$ cat config.mk
export PLATFORM = ihp-sg13g2
export DESIGN_NAME = qpp_interleave_ctrl
export DESIGN_NICKNAME = d
export VERILOG_FILES = /design/src/rtl/qpp_pkg.sv /design/src/rtl/qpp_param_rom.sv /design/src/rtl/qpp_interleave_ctrl.sv
export SDC_FILE = /design/constraint.sdc
export NUM_CORES = 2
export LEC_CHECK = 0
export BUFFER_PORTS_ARGS = -buffer_cell sg13g2_buf_2
export CAP_MARGIN = 20
export CORE_ASPECT_RATIO = 1.2
export CORE_MARGIN = 20
export CORE_UTILIZATION = 55
export CTS_CLUSTER_SIZE = 7
export DETAILED_ROUTE_END_ITERATION = 10
export PLACE_DENSITY_LB_ADDON = 0.15
export SLEW_MARGIN = 20
export SYNTH_ARGS = -nofsm -noshare
export SYNTH_HDL_FRONTEND = slang
export SYNTH_SLANG_ARGS = --single-unit
$ cat constraint.sdc
create_clock -name clk -period 4.2 [get_ports clk]
set_clock_uncertainty 0.1 [all_clocks]
set_input_delay 0.84 -clock clk [delete_from_list [all_inputs] [get_ports clk]]
set_output_delay 0.84 -clock clk [all_outputs]
set_load 0.02 [all_outputs]
$ cat src/rtl/qpp_pkg.sv
// Shared definitions for the QPP turbo-code interleaver controller:
// FSM state encoding, default sizing constants and the LTE f1/f2 table.
package qpp_pkg;

    localparam int QPP_KMAX = 2560;
    localparam int QPP_AW   = 12;

    typedef enum logic [1:0] {
        ST_IDLE = 2'd0,
        ST_LOAD = 2'd1,
        ST_PERM = 2'd2
    } qpp_state_e;

    typedef struct packed {
        logic              valid;
        logic [QPP_AW-1:0] f1;
        logic [QPP_AW-1:0] f2;
    } qpp_param_t;

    function automatic qpp_param_t qp_entry(input int f1, input int f2);
        qpp_param_t p;
        p.valid = 1'b1;
        p.f1    = QPP_AW'(f1);
        p.f2    = QPP_AW'(f2);
        return p;
    endfunction

    // Block sizes 40..2560 of the LTE QPP parameter table; anything else is unsupported.
    function automatic qpp_param_t qpp_lookup(input logic [QPP_AW-1:0] k);
        qpp_param_t p;
        p = '0;
        case (k)
            12'd40:   p = qp_entry(3, 10);    12'd48:   p = qp_entry(7, 12);    12'd56:   p = qp_entry(19, 42);
            12'd64:   p = qp_entry(7, 16);    12'd72:   p = qp_entry(7, 18);    12'd80:   p = qp_entry(11, 20);
            12'd88:   p = qp_entry(5, 22);    12'd96:   p = qp_entry(11, 24);   12'd104:  p = qp_entry(7, 26);
            12'd112:  p = qp_entry(41, 84);   12'd120:  p = qp_entry(103, 90);  12'd128:  p = qp_entry(15, 32);
            12'd136:  p = qp_entry(9, 34);    12'd144:  p = qp_entry(17, 108);  12'd152:  p = qp_entry(9, 38);
            12'd160:  p = qp_entry(21, 120);  12'd168:  p = qp_entry(101, 84);  12'd176:  p = qp_entry(21, 44);
            12'd184:  p = qp_entry(57, 46);   12'd192:  p = qp_entry(23, 48);   12'd200:  p = qp_entry(13, 50);
            12'd208:  p = qp_entry(27, 52);   12'd216:  p = qp_entry(11, 36);   12'd224:  p = qp_entry(27, 56);
            12'd232:  p = qp_entry(85, 58);   12'd240:  p = qp_entry(29, 60);   12'd248:  p = qp_entry(33, 62);
            12'd256:  p = qp_entry(15, 32);   12'd264:  p = qp_entry(17, 198);  12'd272:  p = qp_entry(33, 68);
            12'd280:  p = qp_entry(103, 210); 12'd288:  p = qp_entry(19, 36);   12'd296:  p = qp_entry(19, 74);
            12'd304:  p = qp_entry(37, 76);   12'd312:  p = qp_entry(19, 78);   12'd320:  p = qp_entry(21, 120);
            12'd328:  p = qp_entry(21, 82);   12'd336:  p = qp_entry(115, 84);  12'd344:  p = qp_entry(193, 86);
            12'd352:  p = qp_entry(21, 44);   12'd360:  p = qp_entry(133, 90);  12'd368:  p = qp_entry(81, 46);
            12'd376:  p = qp_entry(45, 94);   12'd384:  p = qp_entry(23, 48);   12'd392:  p = qp_entry(243, 98);
            12'd400:  p = qp_entry(151, 40);  12'd408:  p = qp_entry(155, 102); 12'd416:  p = qp_entry(25, 52);
            12'd424:  p = qp_entry(51, 106);  12'd432:  p = qp_entry(47, 72);   12'd440:  p = qp_entry(91, 110);
            12'd448:  p = qp_entry(29, 168);  12'd456:  p = qp_entry(29, 114);  12'd464:  p = qp_entry(247, 58);
            12'd472:  p = qp_entry(29, 118);  12'd480:  p = qp_entry(89, 180);  12'd488:  p = qp_entry(91, 122);
            12'd496:  p = qp_entry(157, 62);  12'd504:  p = qp_entry(55, 84);   12'd512:  p = qp_entry(31, 64);
            12'd528:  p = qp_entry(17, 66);   12'd544:  p = qp_entry(35, 68);   12'd560:  p = qp_entry(227, 420);
            12'd576:  p = qp_entry(65, 96);   12'd592:  p = qp_entry(19, 74);   12'd608:  p = qp_entry(37, 76);
            12'd624:  p = qp_entry(41, 234);  12'd640:  p = qp_entry(39, 80);   12'd656:  p = qp_entry(185, 82);
            12'd672:  p = qp_entry(43, 252);  12'd688:  p = qp_entry(21, 86);   12'd704:  p = qp_entry(155, 44);
            12'd720:  p = qp_entry(79, 120);  12'd736:  p = qp_entry(139, 92);  12'd752:  p = qp_entry(23, 94);
            12'd768:  p = qp_entry(217, 48);  12'd784:  p = qp_entry(25, 98);   12'd800:  p = qp_entry(17, 80);
            12'd816:  p = qp_entry(127, 102); 12'd832:  p = qp_entry(25, 52);   12'd848:  p = qp_entry(239, 106);
            12'd864:  p = qp_entry(17, 48);   12'd880:  p = qp_entry(137, 110); 12'd896:  p = qp_entry(215, 112);
            12'd912:  p = qp_entry(29, 114);  12'd928:  p = qp_entry(15, 58);   12'd944:  p = qp_entry(147, 118);
            12'd960:  p = qp_entry(29, 60);   12'd976:  p = qp_entry(59, 122);  12'd992:  p = qp_entry(65, 124);
            12'd1008: p = qp_entry(55, 84);   12'd1024: p = qp_entry(31, 64);   12'd1056: p = qp_entry(17, 66);
            12'd1088: p = qp_entry(171, 204); 12'd1120: p = qp_entry(67, 140);  12'd1152: p = qp_entry(35, 72);
            12'd1184: p = qp_entry(19, 74);   12'd1216: p = qp_entry(39, 76);   12'd1248: p = qp_entry(19, 78);
            12'd1280: p = qp_entry(199, 240); 12'd1312: p = qp_entry(21, 82);   12'd1344: p = qp_entry(211, 252);
            12'd1376: p = qp_entry(21, 86);   12'd1408: p = qp_entry(43, 88);   12'd1440: p = qp_entry(149, 60);
            12'd1472: p = qp_entry(45, 92);   12'd1504: p = qp_entry(49, 846);  12'd1536: p = qp_entry(71, 48);
            12'd1568: p = qp_entry(13, 28);   12'd1600: p = qp_entry(17, 80);   12'd1632: p = qp_entry(25, 102);
            12'd1664: p = qp_entry(183, 104); 12'd1696: p = qp_entry(55, 954);  12'd1728: p = qp_entry(127, 96);
            12'd1760: p = qp_entry(27, 110);  12'd1792: p = qp_entry(29, 112);  12'd1824: p = qp_entry(29, 114);
            12'd1856: p = qp_entry(57, 116);  12'd1888: p = qp_entry(45, 354);  12'd1920: p = qp_entry(31, 120);
            12'd1952: p = qp_entry(59, 610);  12'd1984: p = qp_entry(185, 124); 12'd2016: p = qp_entry(113, 420);
            12'd2048: p = qp_entry(31, 64);   12'd2112: p = qp_entry(17, 66);   12'd2176: p = qp_entry(171, 136);
            12'd2240: p = qp_entry(209, 420); 12'd2304: p = qp_entry(253, 216); 12'd2368: p = qp_entry(367, 444);
            12'd2432: p = qp_entry(265, 456); 12'd2496: p = qp_entry(181, 468); 12'd2560: p = qp_entry(39, 80);
            default:  p = '0;
        endcase
        return p;
    endfunction

endpackage

$ cat src/rtl/qpp_param_rom.sv
// Combinational block-size -> (f1, f2, valid) lookup. Sizes above KMAX are
// reported as unsupported even if the table knows them.
module qpp_param_rom
    import qpp_pkg::*;
#(
    parameter int KMAX = QPP_KMAX,
    parameter int AW   = QPP_AW
) (
    input  logic [AW-1:0] k,
    output logic [AW-1:0] f1,
    output logic [AW-1:0] f2,
    output logic          valid
);

    qpp_param_t entry;
    logic       in_range;

    // Range-check k against KMAX and the table width, then look up f1/f2.
    always_comb begin
        in_range = (int'(k) <= KMAX) && (int'(k) < (1 << QPP_AW));
        entry    = qpp_lookup(QPP_AW'(k));
        valid    = in_range && entry.valid;
        f1       = AW'(entry.f1);
        f2       = AW'(entry.f2);
    end

endmodule

$ cat src/rtl/qpp_interleave_ctrl.sv
// QPP interleaver controller: loads K bits in natural order into a bit buffer,
// then streams them out in QPP order pi(j) = (f1*j + f2*j*j) mod K.
// pi is generated incrementally (pi += g, g += 2*f2), every step mod K by one
// compare-and-subtract, so no multiplier or divider sits in the address path.
//
// Handshake: a beat moves on in_valid && in_ready (resp. out_valid && out_ready)
// at the rising clock edge; a valid source holds its data until that beat, and
// ready may be observed before valid without any combinational loop.
module qpp_interleave_ctrl
    import qpp_pkg::*;
#(
    parameter int KMAX = QPP_KMAX,
    parameter int AW   = QPP_AW
) (
    input  logic          clk,
    input  logic          rst_n,
    input  logic          start,
    input  logic [AW-1:0] k_in,
    input  logic          in_valid,
    input  logic          in_bit,
    output logic          in_ready,
    output logic          out_valid,
    output logic          out_bit,
    input  logic          out_ready,
    output logic          busy,
    output logic          done,
    output logic          err
);

    localparam int IW = $clog2(KMAX);

    qpp_state_e    state_q, state_d;
    logic [AW-1:0] k_q, f1_q, f2_q, d_q;
    logic [AW-1:0] i_q, pi_q, g_q;
    logic          err_q;
    logic          buffer [KMAX];

    logic [AW-1:0] rom_f1, rom_f2;
    logic          rom_valid;
    logic          last_idx;

    // a + b mod m, valid only for a, b < m
    function automatic logic [AW-1:0] add_mod(input logic [AW-1:0] a,
                                               input logic [AW-1:0] b,
                                               input logic [AW-1:0] m);
        logic [AW:0] s;
        s = {1'b0, a} + {1'b0, b};
        if (s >= {1'b0, m}) s = s - {1'b0, m};
        return s[AW-1:0];
    endfunction

    qpp_param_rom #(.KMAX(KMAX), .AW(AW)) u_rom (
        .k     (k_in),
        .f1    (rom_f1),
        .f2    (rom_f2),
        .valid (rom_valid)
    );

    // i counts input writes in LOAD and output transfers in PERM.
    assign last_idx = (i_q == k_q - AW'(1));
    assign busy     = (state_q != ST_IDLE);
    assign err      = err_q;

    // FSM state register.
    always_ff @(posedge clk or negedge rst_n) begin
        if (!rst_n) state_q <= ST_IDLE;
        else        state_q <= state_d;
    end

    // Next-state and handshake outputs.
    always_comb begin
        state_d   = state_q;
        in_ready  = 1'b0;
        out_valid = 1'b0;
        out_bit   = 1'b0;
        done      = 1'b0;
        case (state_q)
            ST_IDLE: begin
                if (start && rom_valid) state_d = ST_LOAD;
            end
            ST_LOAD: begin
                in_ready = 1'b1;
                if (in_valid && last_idx) state_d = ST_PERM;
            end
            ST_PERM: begin
                out_valid = 1'b1;
                out_bit   = buffer[IW'(pi_q)];
                if (out_ready && last_idx) begin
                    done    = 1'b1;
                    state_d = ST_IDLE;
                end
            end
            default: state_d = ST_IDLE;
        endcase
    end

    // Block parameters, counters and the QPP address recurrence.
    always_ff @(posedge clk or negedge rst_n) begin
        if (!rst_n) begin
            k_q   <= '0;
            f1_q  <= '0;
            f2_q  <= '0;
            d_q   <= '0;
            i_q   <= '0;
            pi_q  <= '0;
            g_q   <= '0;
            err_q <= 1'b0;
        end else begin
            err_q <= 1'b0;
            case (state_q)
                ST_IDLE: begin
                    err_q <= start && !rom_valid;
                    if (start && rom_valid) begin
                        k_q  <= k_in;
                        f1_q <= rom_f1;
                        f2_q <= rom_f2;
                        d_q  <= add_mod(rom_f2, rom_f2, k_in);
                        i_q  <= '0;
                    end
                end
                ST_LOAD: begin
                    if (in_valid) begin
                        if (last_idx) begin
                            i_q  <= '0;
                            pi_q <= '0;
                            g_q  <= add_mod(f1_q, f2_q, k_q);
                        end else begin
                            i_q <= i_q + AW'(1);
                        end
                    end
                end
                ST_PERM: begin
                    if (out_ready) begin
                        pi_q <= add_mod(pi_q, g_q, k_q);
                        g_q  <= add_mod(g_q, d_q, k_q);
                        i_q  <= last_idx ? '0 : i_q + AW'(1);
                    end
                end
                default: ;
            endcase
        end
    end

    // Natural-order bit buffer; contents are don't-care across reset.
    always_ff @(posedge clk) begin
        if (state_q == ST_LOAD && in_valid) buffer[IW'(i_q)] <= in_bit;
    end

endmodule
$ cat ihp-sg13g2_excerpts/config.mk
# Some lines of ihp-sg13g2/config.mk
# The design's config.mk overrides what is set with ?=.
export DONT_USE_CELLS += \
sg13g2_lgcp_1 \
sg13g2_sighold \
sg13g2_slgcp_1 \
sg13g2_dfrbp_2
export CORE_MARGIN ?= 17.5
export PLACE_DENSITY ?= 0.65
export MIN_ROUTING_LAYER    ?= Metal2
export MAX_ROUTING_LAYER    ?= Metal5
$ cat ihp-sg13g2_excerpts/tech.lef
# Some lines of ihp-sg13g2/lef/sg13g2_tech.lef
LAYER Metal1
  TYPE ROUTING ;
  DIRECTION HORIZONTAL ;
  PITCH 0.42 ;
  WIDTH 0.16 ;
END Metal1
LAYER Metal2
  TYPE ROUTING ;
  DIRECTION VERTICAL ;
  PITCH 0.48 ;
  WIDTH 0.20 ;
END Metal2
LAYER Metal3
  TYPE ROUTING ;
  DIRECTION HORIZONTAL ;
  PITCH 0.42 ;
  WIDTH 0.20 ;
END Metal3
LAYER Metal4
  TYPE ROUTING ;
  DIRECTION VERTICAL ;
  PITCH 0.48 ;
  WIDTH 0.20 ;
END Metal4
LAYER Metal5
  TYPE ROUTING ;
  DIRECTION HORIZONTAL ;
  PITCH 0.42 ;
  WIDTH 0.20 ;
END Metal5
# Some lines of ihp-sg13g2/lef/sg13g2_stdcell.lef
SITE CoreSite
  CLASS CORE ;
  SIZE 0.48 BY 3.78 ;
END CoreSite
$ cat ihp-sg13g2_excerpts/setRC.tcl
# Some lines of ihp-sg13g2/setRC.tcl
# Resistance in kohm and capacitance in pF, per um of wire. Final timing uses extracted values instead.
set_layer_rc -layer Metal2 -resistance 2.53519E-03 -capacitance 1.69121E-04
set_layer_rc -layer Metal3 -resistance 1.54329E-03 -capacitance 1.82832E-04
set_layer_rc -layer Metal4 -resistance 6.31424E-04 -capacitance 1.66454E-04
set_layer_rc -layer Metal5 -resistance 6.84051E-04 -capacitance 8.57431E-05
set_wire_rc -signal -resistance 2.07259E-03 -capacitance 1.73072E-04
set_wire_rc -clock -resistance 2.48603E-03 -capacitance 1.44812E-04
$ cat ihp-sg13g2_excerpts/cells.lib
/* Parts of the Liberty data used for synthesis and timing (excerpt, values as in the source). It
   holds, for a selection of cell families, the type with the most total area after synthesis. Some
   cells of the worst setup path after synthesis are included. Some of that path's arcs have their
   delay table, in full. Everything else is left out. */
/* ihp-sg13g2/lib/sg13g2_stdcell_typ_1p20V_25C.lib */
library (sg13g2_stdcell_typ_1p20V_25C) {
  delay_model : table_lookup;
  capacitive_load_unit (1,pf);
  leakage_power_unit : "1pW";
  time_unit : "1ns";
  voltage_unit : "1V";
  nom_temperature : 25;
  nom_voltage : 1.2;
  operating_conditions (sg13g2_stdcell_typ_1p20V_25C) {
    process : 1;
    temperature : 25;
    voltage : 1.2;
  }
  lu_table_template (TIMING_DELAY_7x7ds1) {
    variable_1 : input_net_transition;
    variable_2 : total_output_net_capacitance;
  }
  cell (sg13g2_buf_4) {
    area : 14.5152;
    pin (X) {
      direction : "output";
      function : "A";
      max_capacitance : 1.2;
      timing () {
        related_pin : "A";
        timing_sense : positive_unate;
        timing_type : combinational;
        cell_rise (TIMING_DELAY_7x7ds1) {
          index_1 ("0.0186, 0.0966, 0.174, 0.3294, 0.6408, 1.263, 2.5074");
          index_2 ("0.001, 0.0936, 0.156, 0.2592, 0.432, 0.72, 1.2");
          values ( \
            "0.0708627, 0.146472, 0.190494, 0.262318, 0.382614, 0.582578, 0.915767", \
            "0.112562, 0.189354, 0.233147, 0.305124, 0.425221, 0.625319, 0.958699", \
            "0.142069, 0.221334, 0.264958, 0.336668, 0.456993, 0.657009, 0.989728", \
            "0.186016, 0.270647, 0.313167, 0.384914, 0.504516, 0.704125, 1.03711", \
            "0.250398, 0.343617, 0.387176, 0.458528, 0.576566, 0.774763, 1.10751", \
            "0.343592, 0.452729, 0.497676, 0.567669, 0.685707, 0.882699, 1.21466", \
            "0.476174, 0.609273, 0.659483, 0.731131, 0.84833, 1.04444, 1.3752" \
          );
        }
      }
    }
    pin (A) {
      direction : "input";
      capacitance : 0.00370215;
      rise_capacitance : 0.0038592;
      fall_capacitance : 0.00354511;
    }
  }
  cell (sg13g2_dfrbpq_1) {
    area : 48.9888;
    cell_leakage_power : 510.516;
    pin (Q) {
      direction : "output";
      function : "IQ";
      max_capacitance : 0.3;
    }
    pin (CLK) {
      direction : "input";
      capacitance : 0.00276968;
      rise_capacitance : 0.00296935;
      fall_capacitance : 0.00253673;
    }
    pin (D) {
      direction : "input";
      capacitance : 0.00141962;
      rise_capacitance : 0.00140953;
      fall_capacitance : 0.00142972;
    }
    pin (RESET_B) {
      direction : "input";
      capacitance : 0.00508666;
      rise_capacitance : 0.00509659;
      fall_capacitance : 0.00507838;
    }
    ff (IQ,IQN) {
      clear : "RESET_B'";
      clocked_on : "CLK";
      next_state : "D";
    }
  }
  cell (sg13g2_mux2_1) {
    area : 18.144;
    cell_leakage_power : 246.339;
    pin (X) {
      direction : "output";
      function : "(!S*A0)+(S*A1)";
      max_capacitance : 0.3;
    }
    pin (A0) {
      direction : "input";
      capacitance : 0.00278055;
      rise_capacitance : 0.00282301;
      fall_capacitance : 0.00273808;
    }
    pin (A1) {
      direction : "input";
      capacitance : 0.00288461;
      rise_capacitance : 0.0029269;
      fall_capacitance : 0.00284232;
    }
    pin (S) {
      direction : "input";
      capacitance : 0.00505031;
      rise_capacitance : 0.00509659;
      fall_capacitance : 0.00500403;
    }
  }
  cell (sg13g2_nand2_1) {
    area : 7.2576;
    cell_leakage_power : 81.2456;
    pin (Y) {
      direction : "output";
      function : "!(A*B)";
      max_capacitance : 0.3;
    }
    pin (A) {
      direction : "input";
      capacitance : 0.00288593;
      rise_capacitance : 0.00292764;
      fall_capacitance : 0.00284422;
    }
    pin (B) {
      direction : "input";
      capacitance : 0.00297812;
      rise_capacitance : 0.00309603;
      fall_capacitance : 0.0028602;
    }
  }
  cell (sg13g2_nor2_1) {
    area : 7.2576;
    pin (Y) {
      direction : "output";
      function : "!(A+B)";
      max_capacitance : 0.3;
      timing () {
        related_pin : "B";
        timing_sense : negative_unate;
        timing_type : combinational;
        cell_fall (TIMING_DELAY_7x7ds1) {
          index_1 ("0.0186, 0.0966, 0.174, 0.3294, 0.6408, 1.263, 2.5074");
          index_2 ("0.001, 0.0234, 0.039, 0.0648, 0.108, 0.18, 0.3");
          values ( \
            "0.0219387, 0.0737406, 0.108211, 0.165142, 0.260506, 0.419373, 0.68405", \
            "0.0431965, 0.119781, 0.157191, 0.215366, 0.310773, 0.469518, 0.734276", \
            "0.0545436, 0.154157, 0.198188, 0.261703, 0.359724, 0.518755, 0.783124", \
            "0.0688692, 0.205559, 0.262306, 0.339533, 0.449556, 0.615191, 0.880689", \
            "0.0873237, 0.280785, 0.358076, 0.459941, 0.597672, 0.790102, 1.0737", \
            "0.10902, 0.384406, 0.495475, 0.63532, 0.822689, 1.06863, 1.40788", \
            "0.131103, 0.515321, 0.67762, 0.882984, 1.14255, 1.48329, 1.92656" \
          );
        }
      }
    }
    pin (A) {
      direction : "input";
      capacitance : 0.00304068;
      rise_capacitance : 0.00301218;
      fall_capacitance : 0.00306918;
    }
    pin (B) {
      direction : "input";
      capacitance : 0.00291906;
      rise_capacitance : 0.00299277;
      fall_capacitance : 0.00284534;
    }
  }
  cell (sg13g2_o21ai_1) {
    area : 9.072;
    pin (Y) {
      direction : "output";
      function : "!((A1+A2)*B1)";
      max_capacitance : 0.3;
      timing () {
        related_pin : "A2";
        timing_sense : negative_unate;
        timing_type : combinational;
        cell_rise (TIMING_DELAY_7x7ds1) {
          index_1 ("0.0186, 0.0966, 0.174, 0.3294, 0.6408, 1.263, 2.5074");
          index_2 ("0.001, 0.0234, 0.039, 0.0648, 0.108, 0.18, 0.3");
          values ( \
            "0.0584838, 0.216364, 0.323736, 0.501108, 0.797254, 1.29094, 2.11355", \
            "0.0878974, 0.251992, 0.359716, 0.537206, 0.834034, 1.32767, 2.1505", \
            "0.108542, 0.286795, 0.394957, 0.572486, 0.869307, 1.3633, 2.186", \
            "0.138326, 0.351492, 0.466028, 0.646014, 0.942668, 1.43697, 2.25916", \
            "0.182284, 0.454787, 0.590403, 0.787454, 1.09313, 1.58775, 2.4096", \
            "0.246029, 0.602823, 0.773941, 1.01491, 1.36082, 1.8818, 2.7062", \
            "0.341258, 0.812032, 1.03885, 1.34698, 1.78162, 2.39048, 3.28783" \
          );
        }
      }
    }
    pin (A1) {
      direction : "input";
      capacitance : 0.00337155;
      rise_capacitance : 0.00346418;
      fall_capacitance : 0.00327892;
    }
    pin (A2) {
      direction : "input";
      capacitance : 0.0033406;
      rise_capacitance : 0.00352754;
      fall_capacitance : 0.00315366;
    }
    pin (B1) {
      direction : "input";
      capacitance : 0.00320963;
      rise_capacitance : 0.00329962;
      fall_capacitance : 0.00311964;
    }
  }
}
# [Yosys cells after proc, flatten, opt, wreduce, memory -nomap -nowiden]
# Memories as Yosys holds them, arrays and structs flattened.
# Index checks and enable logic that the tools add are counted.
[totals] reg_bits=87 ram_bits=2560 in_bits=18 output_inout_bits=6 wordCells=228 mem_count=1
[op_classes] add_sub_neg=10 order_cmp=5 eq_ne=141 mux=30 reduce_logical=32
[mem_list] name="buffer" words=2560 word_bits=1 read_ports=1 rd_clocked_by_memory_dff=0 wr=1 line_no="qpp_interleave_ctrl.sv:36" text="logic buffer [KMAX];"
[ops] operator="$pmux W25 S111" n=1
[ops] operator="$eq A12 B10 Y1 const B" n=32
[ops] operator="$eq A12 B11 Y1 const B" n=32
[ops] operator="$eq A12 B9 Y1 const B" n=32
[ops] operator="$eq A12 B8 Y1 const B" n=16
[ops] operator="$mux W12" n=14
[ops] operator="$eq A12 B12 Y1 const B" n=9
[ops] operator="$eq A12 B7 Y1 const B" n=8
[ops] operator="$add A12 B12 Y13" n=4
[ops] operator="$ge A13 B12 Y1" n=4
[ops] operator="$pmux W12 S2" n=2
[ops] operator="$sub A12 B12 Y12" n=4
[ops] operator="$eq A12 B6 Y1 const B" n=3
[ops] operator="$pmux W12 S3" n=1
[ops] operator="$reduce_or A2 Y1" n=13
[ops] operator="$add A12 B1 Y12 const B" n=1
[ops] operator="$eq A12 B12 Y1" n=1
[ops] operator="$le A12 B12 Y1 const B" n=1
[ops] operator="$ne A2 B2 Y1 const B" n=6
[ops] operator="$reduce_or A3 Y1" n=4
[ops] operator="$sub A12 B1 Y12 const B" n=1
[ops] operator="$mux W1" n=8
[ops] operator="$reduce_and A4 Y1" n=2
[ops] operator="$logic_and A1 B1 Y1" n=6
[ops] operator="10 further kinds" n=13

# [Logic depth before layout (Yosys ltp)]
[depth] word_depth=7 mapped_depth=23 mapped_depth_nobuf=15

# [Modules after synthesis]
# From an unflattened synthesis, not the netlist that was laid out.
[hier_totals] cells_unflattened=12080 hier_area_um2=257899.8
[modules_own_cells] mod="qpp_interleave_ctrl" n_inst=1 cells_each=11529 area_per_inst_um2=252325.6 seq_area_each_um2=129673.4
[modules_own_cells] mod="qpp_param_rom" n_inst=1 cells_each=551 area_per_inst_um2=5574.2 seq_area_each_um2=0.0

# [Least setup slack after synthesis]
# Ideal clock, no wire load.
[synth_timing] kind="flip-flop to output port" startpoint="register pi_q[2]" endpoint="output out_bit" arrival_time_ns=2.435 required_time_ns=3.260 setup_slack_ns=0.825 path_stages_with_launch=14 n_path_buf=5 path_cell_list="dfrbpq_1 > buf_4 > buf_8 > buf_1 > buf_1 > buf_1 > mux4_1 > mux4_1 > mux4_1 > mux4_1 > mux2_1 > mux4_1 > o21ai_1 > nor2_1"
[synth_between] elab_chain_len=2
[synth_lines] item="from (decl)" line_no="qpp_interleave_ctrl.sv:34" text="logic [AW-1:0] i_q, pi_q, g_q;"
[synth_lines] item="from (signal assigned)" line_no="qpp_interleave_ctrl.sv:134" text="pi_q <= add_mod(pi_q, g_q, k_q);"
[synth_lines] item="$mem_v2 Z2560 W1"
[synth_lines] item="$mux W1" line_no="qpp_interleave_ctrl.sv:77" text="case (state_q)"
[synth_lines] item="to (decl)" line_no="qpp_interleave_ctrl.sv:23" text="output logic out_bit,"
# No other way between the ends.

# [Worst setup path after layout]
# Ends and elaborated chain as after synthesis.

# [The excerpt's cells in the synthesized netlist]
[synth_cells_by_type] cell_type="dfrbpq_1" n=2637 area_um2=129183.5
[synth_cells_by_type] cell_type="mux2_1" n=2591 area_um2=47011.1
[synth_cells_by_type] cell_type="nand2_1" n=2598 area_um2=18855.2
[synth_cells_by_type] cell_type="nor2_1" n=296 area_um2=2148.2
[synth_cells_by_type] cell_type="o21ai_1" n=170 area_um2=1542.2
[synth_cells_by_type] cell_type="buf_4" n=58 area_um2=841.9
[synth_cells_by_type] cell_type="other types (37)" n=3318 area_um2=54268.3
[synth_cells_by_type] cell_type="all cells" n=11668 area_um2=253850.5

# [Slew, load and delay along the worst setup path after synthesis]
# Ideal clock, no wire load.
[synth_path_start] kind="flip-flop to output port" launch_clk_at_ns=0.0000
[synth_path_arcs] cell_type="dfrbpq_1" pins="CLK->Q" edges="rise->rise" input_transition_ns=0.0000 fanout=1 output_load_pF=0.0039 cell_delay_ns=0.1557
[synth_path_arcs] cell_type="buf_4" pins="A->X" edges="rise->rise" input_transition_ns=0.0281 fanout=2 output_load_pF=0.0144 cell_delay_ns=0.0869
[synth_path_arcs] cell_type="buf_8" pins="A->X" edges="rise->rise" input_transition_ns=0.0322 fanout=8 output_load_pF=0.0276 cell_delay_ns=0.0729
[synth_path_arcs] cell_type="buf_1" pins="A->X" edges="rise->rise" input_transition_ns=0.0278 fanout=7 output_load_pF=0.0160 cell_delay_ns=0.0978
[synth_path_arcs] cell_type="buf_1" pins="A->X" edges="rise->rise" input_transition_ns=0.0746 fanout=9 output_load_pF=0.0734 cell_delay_ns=0.2791
[synth_path_arcs] cell_type="buf_1" pins="A->X" edges="rise->rise" input_transition_ns=0.3055 fanout=10 output_load_pF=0.0983 cell_delay_ns=0.4061
[synth_path_arcs] cell_type="mux4_1" pins="S0->X" edges="rise->fall" input_transition_ns=0.4066 fanout=1 output_load_pF=0.0028 cell_delay_ns=0.3171
[synth_path_arcs] cell_type="mux4_1" pins="A3->X" edges="fall->fall" input_transition_ns=0.0460 fanout=1 output_load_pF=0.0027 cell_delay_ns=0.1886
[synth_path_arcs] cell_type="mux4_1" pins="A1->X" edges="fall->fall" input_transition_ns=0.0458 fanout=1 output_load_pF=0.0027 cell_delay_ns=0.1785
[synth_path_arcs] cell_type="mux4_1" pins="A1->X" edges="fall->fall" input_transition_ns=0.0457 fanout=1 output_load_pF=0.0027 cell_delay_ns=0.1786
[synth_path_arcs] cell_type="mux2_1" pins="A0->X" edges="fall->fall" input_transition_ns=0.0442 fanout=1 output_load_pF=0.0028 cell_delay_ns=0.1136
[synth_path_arcs] cell_type="mux4_1" pins="A3->X" edges="fall->fall" input_transition_ns=0.0352 fanout=1 output_load_pF=0.0032 cell_delay_ns=0.1860
[synth_path_arcs] cell_type="o21ai_1" pins="A2->Y" edges="fall->rise" input_transition_ns=0.0392 fanout=1 output_load_pF=0.0030 cell_delay_ns=0.0805
[synth_path_arcs] cell_type="nor2_1" pins="B->Y" edges="rise->fall" input_transition_ns=0.0698 fanout=1 output_load_pF=0.0200 cell_delay_ns=0.0937
[synth_capture] arrival_time_ns=2.4348 required_time_ns=3.2600 setup_slack_ns=0.8252

==> run_results.csv <==
group,metric,value,unit
pwr,finalPower,70.56,mW
sta,final_max_slew_viol_count,0,
pwr,combPwrFrac,0.172,
layout,area_growth,17.73,%
outcome,violations,"max-fanout violations",
clock_network,cts_tree,"built",
global_route,grt_first_pass_wirelength,852.6,mm
detailed_routing,first_pass_iters,10,
sta,final.min_clock_period,4098,ps
pwr,ir_drop,0.008349,V
outcome,status,"complete, but fails checks",
worst_setup_path,worstPathCellList,"buf_16, buf_4, buf_8, buf_2, buf_4, mux4_1, mux4_1, mux4_1, mux4_1, mux2_2, mux4_1, o21ai_1, buf_2, nor2_2, buf_8",
clock_network,cts_root_buf,"buf_16",
worst_setup_path,required,3260,ps
yosys,synth.largest_area_cell,"dfrbpq_1",
yosys,synth_simple_gate_area_frac,0.1077,
die,die_w,660.2,um
die,start_util,0.5529,
global_route,grt.overflow.total,0,
yosys,synthTopCellsByArea,"dfrbpq_1 (51%), mux2_1 (19%), mux4_1 (13%)",
worst_setup_path,cp_common_cell,"mux4_1",
min_path,hold_class,"reg2reg",
detailed_routing,wl,593.8,mm
placement,dpl_cell_area,0.2762,mm2
placement,port_buffers,23,
detailed_routing,vias,99240,
sta,rsz0062_at_grt,"true",
flow_run,cap_violations,0,
die,core,0.4591,mm2
layout,finalInstanceArea,0.2989,mm2
worst_setup_path,reg2reg_depth,21,
pwr,p_sw,13.52,mW
worst_setup_path,cp_slowest_cell,"mux4_1",
pwr,power_frac_clock,0.338,
clock_network,cts_made_buffers,450,
pwr,power_frac_seq,0.490,
worst_setup_path,critical-path-top-delay-family,"multiplexers",
die,tap_cells,0,
yosys,syn_avg_cell_area,21.76,um2
placement,detailed_place_hpwl,454.3,mm
pwr,total_leakage_power,11990,nW
worst_setup_path,critPathLaunchType,"flop",
clock_network,clock_path_buffers,4,
die,pin_count,24,
sta,hold_violations,0,
clock_network,clock_latency,460,ps
min_path,min_from,"buffer[137]$_DFFE_PP_",
worst_setup_path,reg2reg_from,"pi_q[2]$_DFFE_PN0P_",
worst_setup_path,critPathMaxStageDelay,260,ps
die,die_area,0.5177,mm2
yosys,synth_seq_area_share,0.5089,
sta,max_clock_freq,244.0,MHz
detailed_routing,postRouteAntennaNets,0,
die,dieHeight,784.2,um
yosys,netlist_area,0.2539,mm2
sta,drv_fanout,2,
placement,place.gp.congestion,0.6233,
layout,drive_gt1_frac,0.06452,
layout,final_util,0.6510,
clock_network,h-tree-depth,6,
sta,slew_headroom,0.5269,
worst_setup_path,endpoint_kind,"primary output",
pwr,intPower,57.02,mW
yosys,synth-seq-cells,2637,
detailed_routing,wl_per_cell,39.16,um
pwr,cellPowerDensity,236.1,mW/mm2
worst_setup_path,critical_path_class,"reg2out",
sta,whs,213.6,ps
layout,layout.nets,15170,
yosys,synth_compound_gate_area_share,0.01710,
global_route,grt_max_degree,9,
worst_setup_path,worstPathArrival,3160,ps
sta,fin_crit_sh,0.9758,
worst_setup_path,path_buf_inv,7,
yosys,syn_inst,11670,
yosys,synth_cell_types,43,
min_path,holdPathEnd,"buffer[137]$_DFFE_PP_",
min_path,hold_depth,1,
global_route,grt_pass1_vias,101200,
yosys,synth_ff_type,"dfrbpq_1",
yosys,yosysMostFrequentCell,"dfrbpq_1",
pwr,netSwitchingFraction,0.1917,
yosys,synth_comb_area_leader,"multiplexers",
sta,worstMarginPinSlew,1186,ps
yosys,synth_xor_area_frac,0.007033,
sta,final-setup-viol-count,0,
worst_setup_path,reg2reg_to,"pi_q[8]$_DFFE_PN0P_",
worst_setup_path,reg2reg_slack,590,ps
clock_network,path_clk_slew,20,ps
global_route,track_usage,0.1428,
yosys,yosys_warnings,1,
clock_network,cts.sinks,2637,
yosys,yosysTopAreaCellShare,0.5089,
yosys,yosys-top-cells-count,"dfrbpq_1 (2,637), nand2_1 (2,598), mux2_1 (2,591), buf_1 (1,257), mux4_1 (839)",
die,rows,196,
yosys,synthMuxAreaShare,0.3111,
worst_setup_path,worstPathMaxFanout,8,
global_route,antenna_found_initial,21,
detailed_routing,drt_iter0_markers,6896,
detailed_routing,drc,0,
detailed_routing,vias_per_cell,6.545,
-- registers in the layout, summed over array words and instances, names as in the netlist --
name and cells:
g_q 12, i_q 12, k_q 12, state_q 2, pi_q 12, d_q 9
buffer 2560, f2_q 8, f1_q 9, err 1
-- power by group through the flow --
stage | clock network [mW] | registers [mW] | logic [mW]
2_1_floorplan | 0 | 34.6 | 9.46
3_3_place_gp | 0 | 34.9 | 11.5
3_5_place_dp | 0 | 34.9 | 11.5
4_1_cts | 23.8 | 34.6 | 12.0
5_1_grt | 24.7 | 34.6 | 12.7
6_report | 23.8 | 34.6 | 12.1
-- routing by layer --
metal,part of all wire,routed length (um),vias up,track usage
Metal1,-,-,48180,-
Metal3,0.42,248400,3527,0.2178
Metal2,0.52,307300,47160,0.3535
Metal5,0.0066,3948,-,0.001907
Metal4,0.057,34110,374,0.01120
-- what timing repair did --
action / in CTS / in global routing
gates resized for setup: 228 / 19
setup endpoints to repair: 1 / 2
setup buffers: 14 / 8
hold buffers: 0 / 0
pin swaps: 1 / 0
-- per-stage QoR --
| step | setup WS, ps | setup TNS [ps] | std cells |
|---|---|---|---|
| floorplan | 825.2 | 0 | 14230 |
| global placement | 191.5 | 0 | 14680 |
| detailed placement | 220.1 | 0 | 14680 |
| CTS | -20.37 | -20.37 | 15150 |
| global route | -163.3 | -163.3 | 15160 |
| finish | 101.5 | 0 | 15160 |
-- cells by family after synthesis --
family / after synthesis
AND/OR/NAND/NOR: 3541
multiplexers: 3430
AO/OA/AOI/OAI: 433
buffers and inverters: 1503
flip-flops: 2637
XOR/XNOR: 123
other: 1
-- worst max path at each step --
stage | start | end | slack [ps] | cells after the start
after detailed placement | pi_q[3]$_DFFE_PN0P_ | out_bit | 220 | 12
after floorplan | pi_q[2]$_DFFE_PN0P_ | out_bit | 830 | 13
after global routing | pi_q[2]$_DFFE_PN0P_ | out_bit | -160 | 16
final | pi_q[2]$_DFFE_PN0P_ | out_bit | 100 | 15
after CTS | pi_q[2]$_DFFE_PN0P_ | out_bit | -20 | 13
after global placement | pi_q[0]$_DFFE_PN0P_ | out_bit | 190 | 16
-- placed cells by master, fill, tap and decap left out, types with 199 or more instances in the layout --
| cell type | instances |
|---|---|
| buf_2 | 276 |
| nor2_1 | 293 |
| buf_16 | 487 |
| nand3_1 | 199 |
| tiehi | 2560 |
| nand2_1 | 2598 |
| mux4_1 | 839 |
| dfrbpq_1 | 2634 |
| mux2_1 | 2586 |
| buf_1 | 1448 |
-- final cells by class --
cell class	instances	area [um2]
diodes	6	32.66
clock buffers	457	20730
clock inverters	1	7.258
fillers	20780	160200
inverters	52	288.5
multi-input cells	7527	112500
flip-flops and latches	2637	129200
tie cells	2560	18580
repair buffers	1924	17540
Note: power is estimated with default switching activity, not from simulation.
